[config.mk]
export PLATFORM = asap7
export DESIGN_NAME = mem_access_unit
export DESIGN_NICKNAME = d
export VERILOG_FILES = /design/src/rtl/mem_access_pkg.sv /design/src/rtl/mem_access_unit_merge.sv /design/src/rtl/mem_access_unit.sv
export SDC_FILE = /design/constraint.sdc
export NUM_CORES = 1
export LEC_CHECK = 0
export BUFFER_PORTS_ARGS = -buffer_cell BUFx2_ASAP7_75t_R
export CORE_MARGIN = 1
export CORE_UTILIZATION = 40
export CORNER = BC
export CTS_CLUSTER_DIAMETER = 50
export DETAILED_ROUTE_END_ITERATION = 8
export SYNTH_ARGS = -nofsm -noshare
export SYNTH_HDL_FRONTEND = slang
export SYNTH_SLANG_ARGS = --single-unit
[constraint.sdc]
# times in ps, capacitances in fF
create_clock -name clk -period 240 [get_ports clk]
set_input_delay 24 -clock clk [delete_from_list [all_inputs] [get_ports clk]]
set_output_delay 24 -clock clk [all_outputs]
set_load 2 [all_outputs]
[src/rtl/mem_access_pkg.sv]
// rtl/mem_access_pkg.sv - shared encodings, FSM states and helpers for mem_access_unit
package mem_access_pkg;

  localparam logic OP_LOAD  = 1'b0;
  localparam logic OP_STORE = 1'b1;

  localparam logic [1:0] SZ_WORD = 2'b00;
  localparam logic [1:0] SZ_HALF = 2'b01;
  localparam logic [1:0] SZ_BYTE = 2'b10;
  localparam logic [1:0] SZ_RSVD = 2'b11;

  localparam logic [1:0] ST_IDLE  = 2'd0;
  localparam logic [1:0] ST_READ  = 2'd1;
  localparam logic [1:0] ST_WRITE = 2'd2;
  localparam logic [1:0] ST_DONE  = 2'd3;

  localparam int MEM_LAT_MAX = 4;
  localparam int LAT_CNT_W   = 3;

  // Reserved size is never legal; word needs 4-byte, half needs 2-byte alignment
  function automatic logic is_misaligned(input logic [1:0] size, input logic [1:0] lane);
    case (size)
      SZ_WORD: is_misaligned = (lane != 2'b00);
      SZ_HALF: is_misaligned = lane[0];
      SZ_BYTE: is_misaligned = 1'b0;
      default: is_misaligned = 1'b1;
    endcase
  endfunction

endpackage

[src/rtl/mem_access_unit_merge.sv]
// rtl/mem_access_unit_merge.sv - byte_lane_merge: little-endian load extraction and store merge
module byte_lane_merge
  import mem_access_pkg::*;
(
  input  logic [31:0] i_word,
  input  logic [31:0] i_wdata,
  input  logic [1:0]  i_lane,
  input  logic [1:0]  i_size,
  input  logic        i_sign_ext,
  output logic [31:0] o_load_data,
  output logic [31:0] o_merged
);

  logic [7:0]  w_byte;
  logic [15:0] w_half;

  // Pick the addressed byte and half-word out of the memory word
  always_comb begin
    w_byte = i_word[7:0];
    case (i_lane)
      2'd0: w_byte = i_word[7:0];
      2'd1: w_byte = i_word[15:8];
      2'd2: w_byte = i_word[23:16];
      default: w_byte = i_word[31:24];
    endcase
    w_half = i_lane[1] ? i_word[31:16] : i_word[15:0];
  end

  // Widen the selected lane to 32 bits, zero- or sign-extended
  always_comb begin
    o_load_data = i_word;
    case (i_size)
      SZ_HALF: o_load_data = {{16{i_sign_ext & w_half[15]}}, w_half};
      SZ_BYTE: o_load_data = {{24{i_sign_ext & w_byte[7]}}, w_byte};
      default: o_load_data = i_word;
    endcase
  end

  // Overwrite only the addressed lane(s); untouched bytes come from the read word
  always_comb begin
    o_merged = i_word;
    case (i_size)
      SZ_HALF: begin
        if (i_lane[1]) o_merged[31:16] = i_wdata[15:0];
        else           o_merged[15:0]  = i_wdata[15:0];
      end
      SZ_BYTE: begin
        case (i_lane)
          2'd0: o_merged[7:0]   = i_wdata[7:0];
          2'd1: o_merged[15:8]  = i_wdata[7:0];
          2'd2: o_merged[23:16] = i_wdata[7:0];
          default: o_merged[31:24] = i_wdata[7:0];
        endcase
      end
      default: o_merged = i_wdata;
    endcase
  end

endmodule

[src/rtl/mem_access_unit.sv]
// rtl/mem_access_unit.sv - load/store sequencer to word memory; MEM_ACCESS_SIGNEXT_EN enables signed loads
module mem_access_unit
  import mem_access_pkg::*;
#(
  parameter int MEM_LAT = 1
)
(
  input  logic        clk,
  input  logic        reset,
  input  logic        start,
  input  logic        op,
  input  logic [1:0]  size,
  input  logic        sign_ext,
  input  logic [31:0] addr,
  input  logic [31:0] wdata,
  output logic [31:0] mem_addr,
  output logic        mem_wr,
  output logic [31:0] mem_wdata,
  input  logic [31:0] mem_rdata,
  output logic [31:0] rdata,
  output logic        busy,
  output logic        done,
  output logic        err
);

`ifdef MEM_ACCESS_SIGNEXT_EN
  localparam logic SIGNEXT_EN = 1'b1;
`else
  localparam logic SIGNEXT_EN = 1'b0;
`endif

  localparam logic [LAT_CNT_W-1:0] LAT_INIT = LAT_CNT_W'(MEM_LAT);

  logic [1:0]           r_state;
  logic [LAT_CNT_W-1:0] r_cnt;
  logic                 r_op;
  logic [1:0]           r_size;
  logic [1:0]           r_lane;
  logic                 r_sign_ext;
  logic [31:0]          r_wdata;
  logic [31:0]          r_mem_addr;
  logic [31:0]          r_mem_wdata;
  logic [31:0]          r_rdata;
  logic                 r_busy;
  logic                 r_err;

  logic                 w_misaligned;
  logic                 w_sext;
  logic [31:0]          w_load_data;
  logic [31:0]          w_merged;

  assign w_misaligned = is_misaligned(size, addr[1:0]);
  assign w_sext       = r_sign_ext & SIGNEXT_EN;

  byte_lane_merge u_merge (
    .i_word      (mem_rdata),
    .i_wdata     (r_wdata),
    .i_lane      (r_lane),
    .i_size      (r_size),
    .i_sign_ext  (w_sext),
    .o_load_data (w_load_data),
    .o_merged    (w_merged)
  );

  // Request capture, latency counting and state sequencing
  always_ff @(posedge clk) begin
    if (reset) begin
      r_state     <= ST_IDLE;
      r_cnt       <= '0;
      r_op        <= OP_LOAD;
      r_size      <= SZ_WORD;
      r_lane      <= 2'b00;
      r_sign_ext  <= 1'b0;
      r_wdata     <= '0;
      r_mem_addr  <= '0;
      r_mem_wdata <= '0;
      r_rdata     <= '0;
      r_busy      <= 1'b0;
      r_err       <= 1'b0;
    end else begin
      case (r_state)
        ST_IDLE: begin
          if (r_busy) begin
            // a misaligned request waits one cycle here so it reports like any other
            r_state <= ST_DONE;
          end else if (start) begin
            r_op       <= op;
            r_size     <= size;
            r_lane     <= addr[1:0];
            r_sign_ext <= sign_ext;
            r_wdata    <= wdata;
            r_mem_addr <= {addr[31:2], 2'b00};
            r_busy     <= 1'b1;
            r_err      <= w_misaligned;
            r_cnt      <= LAT_INIT;
            if (w_misaligned) begin
              r_state <= ST_IDLE;
            end else if (op == OP_STORE && size == SZ_WORD) begin
              r_mem_wdata <= wdata;
              r_state     <= ST_WRITE;
            end else begin
              r_state <= ST_READ;
            end
          end
        end
        ST_READ: begin
          if (r_cnt == '0) begin
            if (r_op == OP_LOAD) begin
              r_rdata <= w_load_data;
              r_state <= ST_DONE;
            end else begin
              r_mem_wdata <= w_merged;
              r_state     <= ST_WRITE;
            end
          end else begin
            r_cnt <= r_cnt - LAT_CNT_W'(1);
          end
        end
        ST_WRITE: r_state <= ST_DONE;
        ST_DONE: begin
          r_state <= ST_IDLE;
          r_busy  <= 1'b0;
        end
        default: r_state <= ST_IDLE;
      endcase
    end
  end

  assign mem_addr  = r_mem_addr;
  assign mem_wdata = r_mem_wdata;
  assign mem_wr    = (r_state == ST_WRITE);
  assign rdata     = r_rdata;
  assign busy      = r_busy;
  assign done      = (r_state == ST_DONE);
  assign err       = (r_state == ST_DONE) & r_err;

endmodule
# ---- Word-level counts from Yosys, hierarchy flattened
# Cells that the tools add are included.
dict set report totals {
  ram_bits 0
  register_bits 138
  mem_count 0
  mem_bits_ro 0
  output_inout_bits 100
  latchBits 0
}
dict set report op_classes {
  n_eq_ne 17
  n_addsub 1
  n_mux 32
  n_mul 0
  n_shift 0
  div 0
  bitwise_logic 3
  n_lt_le_gt_ge 0
  n_reduce_logical 14
}
# op n
set op_table {}
lappend op_table {{two-way mux 32 bit} 6}
lappend op_table {{one-hot mux 32 bit (2 select lines)} 3}
lappend op_table {{two-way mux 16 bit} 3}
lappend op_table {{two-way mux 8 bit} 4}
lappend op_table {{one-hot mux 8 bit (3 select lines)} 1}
lappend op_table {{!= test 2 bit (second input constant)} 7}
lappend op_table {{== test 2 bit (second input constant)} 5}
lappend op_table {{two-way mux 2 bit} 5}
lappend op_table {{two-way mux 3 bit} 3}
lappend op_table {{== test 2 x 1 -> 1 bit (second input constant)} 4}
lappend op_table {{one-hot mux 2 bit (4 select lines)} 1}
lappend op_table {{AND reduction 7 bit} 1}
lappend op_table {{logical NOT 2 bit} 3}
lappend op_table {{one-hot mux 3 bit (2 select lines)} 1}
lappend op_table {{AND reduction 3 bit} 2}
lappend op_table {{nonzero test 2 bit} 3}
lappend op_table {{AND reduction 4 bit} 1}
lappend op_table {{logical NOT 3 bit} 1}
lappend op_table {{two-way mux 1 bit} 3}
lappend op_table {{!= test 3 bit (second input constant)} 1}
lappend op_table {{one-hot mux 1 bit (3 select lines)} 1}
lappend op_table {{OR reduction 3 bit} 1}
lappend op_table {{subtractor 3 x 1 -> 3 bit (second input constant)} 1}
lappend op_table {{NOT 1 bit} 2}
lappend op_table {{other kinds (4)} 4}

# ---- Depth between registers and ports, before layout
# Gate-level depths: netlist (run 1).
dict set report logic_depth {
  word_depth 7
  mapped_depth 8
}

# ---- By module
# From an unflattened synthesis (run 1), not the netlist that was laid out.
dict set report hier_totals {
  cells_unflattened 975
  area_unflattened_um2 119.352
}
# mod cells_each n_inst area_per_inst_um2 seq_area_each_um2
set modules_own_cells {}
lappend modules_own_cells {mem_access_unit 753 1 94.187 40.241}
lappend modules_own_cells {byte_lane_merge 222 1 25.165 0.000}

# ---- Least setup slack after synthesis (run 1)
# OpenSTA, ideal clock, no wires.
dict set report synth_path {
  path_kind {flip-flop to flip-flop}
  startpoint {register r_state[0]}
  endpoint {register r_rdata[21] (netlist: rdata[21])}
  synth_period_minus_slack_ps 190.2
  t_arrival_ps 175.1
  t_required_ps 224.9
  slack_ps 49.8
  path_stages_with_launch 8
  n_path_buf 2
  path_cell_list {DFFHQNx1 INVx2 AND2x2 BUFx6f AND3x4 BUFx2 AND3x1 OA21x2}
}
dict set report synth_between {
  elab_chain_len 2
}
# element line
set synth_lines {}
lappend synth_lines {{start, declared} mem_access_unit.sv:34} ;# logic [1:0] r_state;
lappend synth_lines {{start signal, assigned} mem_access_unit.sv:68} ;# r_state <= ST_IDLE;
lappend synth_lines {{start signal, assigned} mem_access_unit.sv:85} ;# r_state <= ST_DONE;
lappend synth_lines {{start signal, assigned} mem_access_unit.sv:97} ;# r_state <= ST_IDLE;
lappend synth_lines {{== test 2 x 1 -> 1 bit} mem_access_unit.sv:81} ;# case (r_state)
lappend synth_lines {{AND reduction 3 bit (no line)} n/a}
lappend synth_lines {{end signal, assigned} mem_access_unit.sv:109} ;# r_rdata <= w_load_data;
lappend synth_lines {{end, declared} mem_access_unit.sv:43} ;# logic [31:0] r_rdata;
# No other way between the ends.
# A chain may end at the register's enable or synchronous reset.

# ---- Worst setup path in the final report (run 1)
dict set report layout_path {
  startpoint {register r_state[0]}
  endpoint {register r_mem_wdata[5] (netlist: mem_wdata[5])}
}
dict set report layout_between {
  elab_chain_len 3
}
# element line
set layout_lines {}
lappend layout_lines {{== test 2 x 1 -> 1 bit or logical NOT 2 bit (tied branches)} mem_access_unit.sv:81}
lappend layout_lines {{!= test 2 bit (no line) or nonzero test 2 bit (tied branches)} n/a}
lappend layout_lines {{AND reduction 7 bit (no line)} n/a}
lappend layout_lines {{end signal, assigned} mem_access_unit.sv:99} ;# r_mem_wdata <= wdata;
lappend layout_lines {{end signal, assigned} mem_access_unit.sv:112} ;# r_mem_wdata <= w_merged;
lappend layout_lines {{end, declared} mem_access_unit.sv:42} ;# logic [31:0] r_mem_wdata;
# Parallel ways exist; a longest one is shown, timed or not.

==> results by group, run 1 <==
Critical path
  • Critical path arrival: 283 ps
  • Worst Path Buf+Inv: 5
  • Critical path type: flop to flop
  • Worst setup EP type: flop
  • CP max-delay cell: DFFHQNx1
  • Worst path required time: 293 ps
  • Crit-path max FO: 15
  • Worst path cell trace: INVx2, BUFx3, AND3x1, AOI22x1, BUFx3, OR3x1, BUFx2, OAI22x1, BUFx2
  • Worst path top cell family by delay: buffers and inverters
  • Worst setup SP type: flop
  • Max incr delay on CP: 52 ps

Route
  • Vias/cell: 7.08
  • Avg WL per Cell: 2.29 um
  • Initial DRC count: 237
  • Antenna-violating nets left: 0
  • Total Routed Length: 2.89 mm
  • TritonRoute pass-1 iters: 6
  • Residual DRC count: 0
  • Via count: 8937

STA
  • Final period utilization: 0.958
  • Setup TNS: 0 ps
  • Worst Clk Skew: 3.14 ps
  • Setup-failing EPs final: 0
  • Final max-slew violation count: 0
  • Fin worst setup slack: 10.1 ps
  • Slew @ Worst Pin: 87.9 ps
  • Final hold slack: 1.30 ps
  • Post-layout min period: 230 ps
  • Achievable clock frequency: 4350 MHz
  • Final Hold Fails: 0
  • Slew headroom: 0.725
  • Unrepaired setup endpoints after global routing: false

Clock network
  • Clk Latency, worst-skew pair: 62 ps
  • Sink Count: 138
  • Post CTS Setup Buffer Count: 0
  • Post-cts sizing count: 0
  • CTS Buf Count: 17
  • H-Tree Depth: 4
  • CTS Root Cell: BUFx4
  • CTS tree: done
  • Clk buf depth: 2
  • CTS clk-pin slew, worst paths: 14 ps

GRT
  • Largest net degree at the start of global routing: 39
  • Global-route wire length before repair: 4.32 mm
  • GRT Overall Usage: 0.106
  • Total gr overflow: 0
  • Vias in the first global route: 8171

Die
  • Initial Util: 0.405
  • I/O pin count: 203
  • Die area: 327 um^2
  • Core region area: 255 um^2
  • Chip Height: 18.1 um
  • Cell Rows: 59
  • Chip Width: 18.1 um

Yosys
  • Yosys reg bits: 138
  • Yosys warns: 1
  • Avg Cell Area, Syn: 0.124 um^2
  • Post-Syn Area: 103 um^2
  • Largest area contributor in the netlist: DFFHQNx1
  • Distinct cell type count after synthesis: 40
  • Largest cells by area after synthesis: DFFHQNx1, OA211x2, INVx1
  • Synth Instances: 831
  • Sequential area share after synthesis: 0.389
  • Post-synth top area share: 0.389

Power
  • Psw: 1.48 mW
  • Switch share: 0.336
  • VDD IR-drop max: 0.00917 V
  • Sequential Power Share: 0.317
  • Pwr dens: 32800 nW/um^2
  • Leak pwr: 89.4 nW
  • Combinational share of power: 0.424
  • Clock power frac: 0.259
  • Int Power: 2.92 mW

Place
  • Placer Congestion: 0.576
  • Port bufs: 199
  • Pre-CTS setup slack: 17.7 ps
  • HPWL after DPL: 2.10 mm

Finish
  • Core Util, Final: 0.526
  • Share of post-route cells with drive strength above 1: 0.556
  • Diodes inserted: 0
  • Area Growth Syn to Fin: 30.0%
  • Fill cells: 1394
  • Final Net Count: 1235

Run
  • Max-cap violations: 0

Worst hold path
  • HP Class: input pin to flop

Outcome
  • Run status: completed
worst reg2reg max path, stage by stage, from the launching register on:
cell and delay [ps]:
DFFHQNx1 52, INVx2 17, BUFx3 24, AND3x1 26, AOI22x1 16, BUFx3 22, OR3x1 23, BUFx2 15
OAI22x1 11, BUFx2 16
path summary, 6_finish.rpt:
| kind | startpoint | to | slack, ps | cells past startpoint |
|---|---|---|---|---|
| worst max register to register | r_state[0]$_SDFFE_PP0P_ | mem_wdata[5]$_SDFFE_PP0P_ | 10 | 9 |
| worst max-delay path | r_state[0]$_SDFFE_PP0P_ | mem_wdata[5]$_SDFFE_PP0P_ | 10 | 9 |
| worst min-delay path | mem_rdata[20] | rdata[20]$_SDFFE_PP0P_ | 1 | 4 |
| worst min register to register | mem_wdata[21]$_SDFFE_PP0P_ | mem_wdata[21]$_SDFFE_PP0P_ | 44 | 2 |
cell usage after synthesis (all sizes together):
library cell / count
OA21: 46
OAI21: 17
AOI21: 3
INV: 139
NAND2: 31
DFFHQN: 138
AO22: 10
AO221: 19
XOR2: 1
AO222: 6
AND4: 1
AO21: 50
OA211: 92
OR2: 57
AO32: 30
OR3: 25
NOR2: 14
OR4: 2
OAI22: 4
AOI211: 1
AOI22: 2
XNOR2: 1
AND2: 35
AO211: 4
AOI221: 1
AND3: 34
TIELO: 1
BUF: 67
logic make-up (layout without fill, tap and decap cells):
logic type,Yosys count,count (layout),share of synthesized area
flops,138,138,0.389
other cells,1,2,0.000423
xor+xnor,2,2,0.00310
compound gates,285,285,0.320
buf+inv,206,519,0.115
simple gates,199,199,0.172
state kept, by name (all words and copies together), names as in the netlist:
name,count
mem_wdata,32
r_wdata,32
rdata,32
mem_addr,30
r_cnt,3
r_lane,2
r_size,2
r_state,2
busy,1
r_err,1
r_op,1
cell usage in the layout (no fill, tap or decap), types with 6 or more instances in the layout:
cell type	count
INVx1	134
AO21x1	49
AO222x2	6
DFFHQNx1	138
BUFx10	16
OR2x2	57
AND2x2	33
OA21x2	46
NOR2x1	12
NAND2x1	30
AO221x1	19
BUFx6f	9
OA211x2	92
AND3x1	32
BUFx3	16
OR3x1	25
OAI21x1	17
BUFx2	323
AO32x1	26
AO22x1	10
layer usage:
metal,track usage,up-vias,routed length (um)
M2,0.246,4736,1140
M6,0,0,0
M1,-,3478,-
M4,0.0399,133,303
M5,0.0304,0,110
M7,0,-,0
M3,0.202,590,1340
power by group through the flow:
| stage | registers (mW) | clock network [mW] | logic, mW |
|---|---|---|---|
| floorplan | 1.41 | 0 | 1.48 |
| global placement | 1.43 | 0 | 1.81 |
| detailed placement | 1.43 | 0 | 1.81 |
| CTS | 1.40 | 1.15 | 1.86 |
| global route | 1.41 | 1.18 | 1.95 |
| finish | 1.40 | 1.14 | 1.87 |
area by class of cell:
type                            count  area (um^2)  area share
Clock inverter                      7        0.846     0.00629
Timing Repair Buffer              348         26.3       0.195
Multi-Input combinational cell    486         51.2       0.381
Clock buffer                       25         6.05      0.0450
Inverter                          139         6.24      0.0464
Tap cell                          118         3.44      0.0256
Sequential cell                   138         40.2       0.299
Tie cell                            2       0.0875    0.000651
metrics by stage:
stage | cell area (um^2) | instances | total power, mW
3_5_place_dp | 118 | 1107 | 3.24
5_1_grt | 134 | 1263 | 4.53
2_1_floorplan | 103 | 832 | 2.88
4_1_cts | 134 | 1259 | 4.40
3_3_place_gp | 118 | 1107 | 3.23
6_report | 134 | 1263 | 4.40
what timing repair did:
item,in CTS,in global routing
hold endpoints to repair,128,4
hold buffers,120,4
setup endpoints to repair,0,0
No activity file was read; power rests on OpenSTA's default activity.
==> run 2: changes to the inputs <==
Settings changed: CORE_MARGIN 1 to 0.5.
==> results by group, run 2 (synthesized netlist as in run 1, its figures left out) <==
Power
  • VDD IR-drop max: 0.00936 V
  • Leak pwr: 88.8 nW
  • Pwr dens: 32600 nW/um^2

Clock network
  • Cts hold-fix bufs: 115
  • Clk Latency, worst-skew pair: 62 ps
  • Sink Count: 138
  • CTS clk-pin slew, worst paths: 12 ps
  • Clk buf depth: 2
  • CTS Root Cell: BUFx4
  • CTS tree: done
  • CTS Buf Count: 17
  • Post-cts sizing count: 0
  • Post CTS Setup Buffer Count: 0
  • H-Tree Depth: 4

Route
  • TritonRoute pass-1 iters: 4
  • Avg WL per Cell: 2.20 um
  • Initial DRC count: 288
  • Total Routed Length: 2.77 mm
  • Vias/cell: 7.04
  • Residual DRC count: 0
  • Via count: 8882
  • Antenna-violating nets left: 0

GRT
  • Global-route wire length before repair: 4.16 mm
  • Largest net degree at the start of global routing: 33
  • Vias in the first global route: 8079
  • Total gr overflow: 0
  • GRT Overall Usage: 0.116

Finish
  • Design area: 134 um^2
  • Final Net Count: 1233
  • Share of post-route cells with drive strength above 1: 0.556
  • Most common cell after layout, fill and taps aside: BUFx2
  • Area Growth Syn to Fin: 29.4%
  • Commonest cells after routing, fill and taps aside: BUFx2, DFFHQNx1, INVx1
  • Diodes inserted: 0

Die
  • Chip Height: 17.1 um
  • Initial Util: 0.406
  • Die area: 292 um^2
  • Core region area: 255 um^2
  • Chip Width: 17.1 um
  • Cell Rows: 59
  • I/O pin count: 203

Critical path
  • Worst setup EP type: flop
  • Worst path required time: 293 ps
  • Crit-path max FO: 14
  • Critical path type: flop to flop
  • Worst setup SP type: flop
  • Worst setup path end: mem_wdata[5]$_SDFFE_PP0P_
  • R2R setup slack: 17 ps
  • Reg-to-reg endpoint: mem_wdata[5]$_SDFFE_PP0P_
  • Beginning of the worst register-to-register path: r_size[1]$_SDFFE_PP0P_
  • Critical path arrival: 276 ps
  • CP startpoint: r_size[1]$_SDFFE_PP0P_
  • Reg2Reg Depth: 5

Place
  • Placer Congestion: 0.582
  • HPWL after DPL: 2.04 mm
  • Placed Area: 119 um^2
  • Port bufs: 199

Worst hold path
  • HP Class: input pin to flop

STA
  • Worst Clk Skew: 3.98 ps
  • Final period utilization: 0.930
  • Unrepaired setup endpoints after global routing: false
  • Slew headroom: 0.727
  • Final max-slew violation count: 0
  • Post-layout min period: 223 ps
  • Achievable clock frequency: 4480 MHz
  • Final hold slack: 2.57 ps
  • Slew @ Worst Pin: 87.3 ps
  • Setup-failing EPs final: 0
  • Setup TNS: 0 ps
  • Final Hold Fails: 0

Run
  • Max-cap violations: 0

Outcome
  • Run status: completed
==> run 2: cell types whose count changed in the layout (fill, tap and decap cells not counted) <==
| cell | change |
|---|---|
| BUFx6f | -2 |
| BUFx24 | -1 |
| INVx6 | +2 |
| CKINVDCx5p33 | -1 |
| BUFx2 | -8 |
| BUFx3 | +9 |
| INVx3 | -2 |
| INVx5 | +1 |
==> run 2: metal layers <==
layer  global-route usage  share of wire  routed length (um)  vias up
M7                      0              0                   0        -
M1                      -              -                   -     3474
M6                      0              0                   0        0
M2                  0.287           0.40                1110     4697
M4                 0.0285           0.10                 277      140
M5                 0.0265          0.029                  81        0
M3                  0.223           0.47                1300      571
==> run 2: area by class of cell <==
cell class | count | area, um^2
Clock buffer | 25 | 5.69
Clock inverter | 7 | 0.714
Fill cell | 1433 | 121
Inverter | 139 | 6.24
Multi-Input combinational cell | 486 | 51.2
Sequential cell | 138 | 40.2
Tap cell | 118 | 3.44
Tie cell | 2 | 0.0875
Timing Repair Buffer | 346 | 26.1
==> run 2: stage by stage <==
step | worst slack, ps | std cells | power, mW | utilization
5_1_grt | 9.25 | 1261 | 4.49 | 0.525
6_report | 16.7 | 1261 | 4.36 | 0.525
4_1_cts | 15.4 | 1261 | 4.37 | 0.525
2_1_floorplan | 49.8 | 832 | 2.88 | -
3_5_place_dp | 19.7 | 1114 | 3.25 | 0.467
3_3_place_gp | 21.9 | 1114 | 3.24 | 0.467
==> run 2: power by group <==
part,switching (mW),leakage (nW),internal [mW]
Sequential,0.123,22.5,1.27
Combinational,0.957,60.2,0.913
Clock,0.395,6.10,0.697
==> run 2: worst min-delay path by stage <==
stage / from / endpoint / slack [ps] / cells past startpoint
after CTS: wdata[21] / mem_wdata[21]$_SDFFE_PP0P_ / 0.7 / 4
after floorplan: mem_wdata[0]$_SDFFE_PP0P_ / mem_wdata[0]$_SDFFE_PP0P_ / 34 / 1
after global routing: wdata[20] / mem_wdata[20]$_SDFFE_PP0P_ / 0.4 / 4
after global placement: mem_wdata[5]$_SDFFE_PP0P_ / mem_wdata[5]$_SDFFE_PP0P_ / 35 / 1
final: mem_rdata[10] / mem_wdata[10]$_SDFFE_PP0P_ / 3 / 3
after detailed placement: mem_wdata[4]$_SDFFE_PP0P_ / mem_wdata[4]$_SDFFE_PP0P_ / 36 / 1
==> run 2: worst max-delay path: stages (launching register included) <==
cell	delay [ps]
DFFHQNx1	63
AND3x1	50
NOR2x2	37
OA211x2	34
OAI22x1	11
BUFx2	16
==> run 3: changes to the inputs <==
Settings changed: PLACE_DENSITY from default to 0.69.
==> results by group, run 3 (synthesized netlist as in run 1, its figures left out) <==
Route
  • TritonRoute pass-1 iters: 4
  • M3 WL post-DR: 1.27 mm
  • Vias/cell: 7.04
  • Via count: 8878
  • Initial DRC count: 295
  • Avg WL per Cell: 2.15 um
  • Residual DRC count: 0
  • Antenna-violating nets left: 0
  • M2 wire length: 1.02 mm
  • Total Routed Length: 2.71 mm
  • M4 wirelength from detailed routing: 307 um

STA
  • Slew @ Worst Pin: 102 ps
  • Final max-slew violation count: 0
  • Setup-failing EPs final: 0
  • Final period utilization: 0.948
  • Worst Clk Skew: 5.35 ps
  • Final hold slack: 1.61 ps
  • Slew headroom: 0.682
  • Post-layout min period: 227 ps
  • Achievable clock frequency: 4400 MHz
  • Unrepaired setup endpoints after global routing: false
  • Setup TNS: 0 ps
  • Final Hold Fails: 0

Critical path
  • CP startpoint: r_state[1]$_SDFFE_PP0P_
  • Max incr delay on CP: 50 ps
  • Worst path required time: 297 ps
  • Worst setup SP type: flop
  • Reg2Reg Depth: 6
  • CP max-delay cell: DFFHQNx1
  • Beginning of the worst register-to-register path: r_state[1]$_SDFFE_PP0P_
  • R2R setup slack: 13 ps
  • Reg-to-reg endpoint: mem_wdata[11]$_SDFFE_PP0P_
  • Crit-path max FO: 28
  • WP depth: 6
  • Critical path arrival: 284 ps
  • Worst Path Buf+Inv: 2
  • Worst path cell trace: BUFx3, AND3x1, AOI22x1, NOR2x2, AO32x1, BUFx2
  • Worst setup EP type: flop
  • Worst setup path end: mem_wdata[11]$_SDFFE_PP0P_
  • Critical path type: flop to flop
  • Worst path top cell family by delay: simple AND/OR/NAND/NOR gates

Finish
  • Area Growth Syn to Fin: 29.1%
  • Most common cell after layout, fill and taps aside: BUFx2
  • Share of post-route cells with drive strength above 1: 0.556
  • Reg area: 40.2 um^2
  • Layout Cells excl Fill: 1261
  • Final Net Count: 1233
  • Commonest cells after routing, fill and taps aside: BUFx2, DFFHQNx1, INVx1
  • Diodes inserted: 0
  • Multi-input logic area: 51.2 um^2
  • Core Util, Final: 0.524
  • Fill cells: 1395

Die
  • Cell Rows: 59
  • Chip Height: 17.1 um
  • Initial Util: 0.406
  • I/O pin count: 203
  • Chip Width: 17.1 um
  • Die area: 292 um^2
  • Core region area: 255 um^2

GRT
  • Vias in the first global route: 8106
  • Global-route wire length before repair: 4.02 mm
  • Total gr overflow: 0
  • Largest net degree at the start of global routing: 56
  • GRT Overall Usage: 0.112

Worst hold path
  • HP Class: input pin to flop
  • Hold path depth: 4

Clock network
  • H-Tree Depth: 4
  • CTS tree: done
  • Sink Count: 138
  • Clk Latency, worst-skew pair: 65 ps
  • Post-cts sizing count: 0
  • Clk buf depth: 2
  • CTS Buf Count: 17
  • CTS Root Cell: BUFx4
  • CTS clk-pin slew, worst paths: 13 ps

Power
  • Int Power: 2.75 mW
  • Sequential Power Share: 0.329
  • Pwr dens: 31700 nW/um^2
  • VDD IR-drop max: 0.0140 V
  • Combinational share of power: 0.437
  • Clock power frac: 0.234
  • Psw: 1.49 mW
  • Switch share: 0.351
  • Leak pwr: 87.5 nW

Place
  • Placer Congestion: 0.581
  • HPWL after DPL: 1.98 mm
  • Placed cells: 1106
  • Port bufs: 199

Outcome
  • Run status: completed

Run
  • Max-cap violations: 0
[run 3: cell types whose count changed in the layout (fill, tap and decap cells not counted), moves of 2 or more]
cell and delta:
CKINVDCx5p33 +3, BUFx3 -6, BUFx2 +7, BUFx6f -2, BUFx12 -3
[run 3: layer usage]
layer / GRT usage / vias up / part of all wire
M7: 0 / - / 0
M6: 0 / 0 / 0
M5: 0.0309 / 0 / 0.041
M4: 0.0355 / 160 / 0.11
M3: 0.217 / 665 / 0.47
M2: 0.263 / 4579 / 0.38
M1: - / 3474 / -
[run 3: worst min path at each step]
| stage | to | slack, ps | startpoint |
|---|---|---|---|
| after CTS | mem_wdata[9]$_SDFFE_PP0P_ | 0.1 | mem_rdata[9] |
| after detailed placement | mem_wdata[4]$_SDFFE_PP0P_ | 35 | mem_wdata[4]$_SDFFE_PP0P_ |
| after global placement | mem_wdata[0]$_SDFFE_PP0P_ | 35 | mem_wdata[0]$_SDFFE_PP0P_ |
| after global routing | mem_wdata[23]$_SDFFE_PP0P_ | 0.1 | wdata[23] |
| after floorplan | mem_wdata[0]$_SDFFE_PP0P_ | 34 | mem_wdata[0]$_SDFFE_PP0P_ |
| final | mem_wdata[23]$_SDFFE_PP0P_ | 2 | wdata[23] |
[run 3: tightest hold or removal path, stage by stage]
cell	delay [ps]
BUFx2	10
BUFx2	13
AO21x1	12
AO32x1	16
[run 3: per-stage QoR]
stage	setup slack (ps)	power (mW)	area, um^2
floorplan	49.8	2.88	103
detailed placement	21.2	3.21	118
global route	8.66	4.35	133
finish	12.5	4.24	133
global placement	22.7	3.20	118
CTS	15.7	4.23	133
[run 3: timing repair]
action	CTS	global route
setup buffers	0	0
hold buffers	119	4
endpoints found under the hold margin	122	4
[run 3: power groups by stage]
stage | registers [mW] | logic (mW) | clock network [mW]
after global placement | 1.42 | 1.78 | 0
after CTS | 1.39 | 1.84 | 0.997
after floorplan | 1.41 | 1.48 | 0
after global routing | 1.40 | 1.92 | 1.02
final | 1.39 | 1.85 | 0.992
after detailed placement | 1.42 | 1.79 | 0
[run 3: layout make-up]
class | count | area share
multi-input combinational | 486 | 0.384
tie | 2 | 0.000656
clock buffer | 21 | 0.0344
tap | 118 | 0.0258
clock inverter | 11 | 0.0132
inverter | 139 | 0.0468
timing repair buffer | 346 | 0.194
sequential | 138 | 0.302
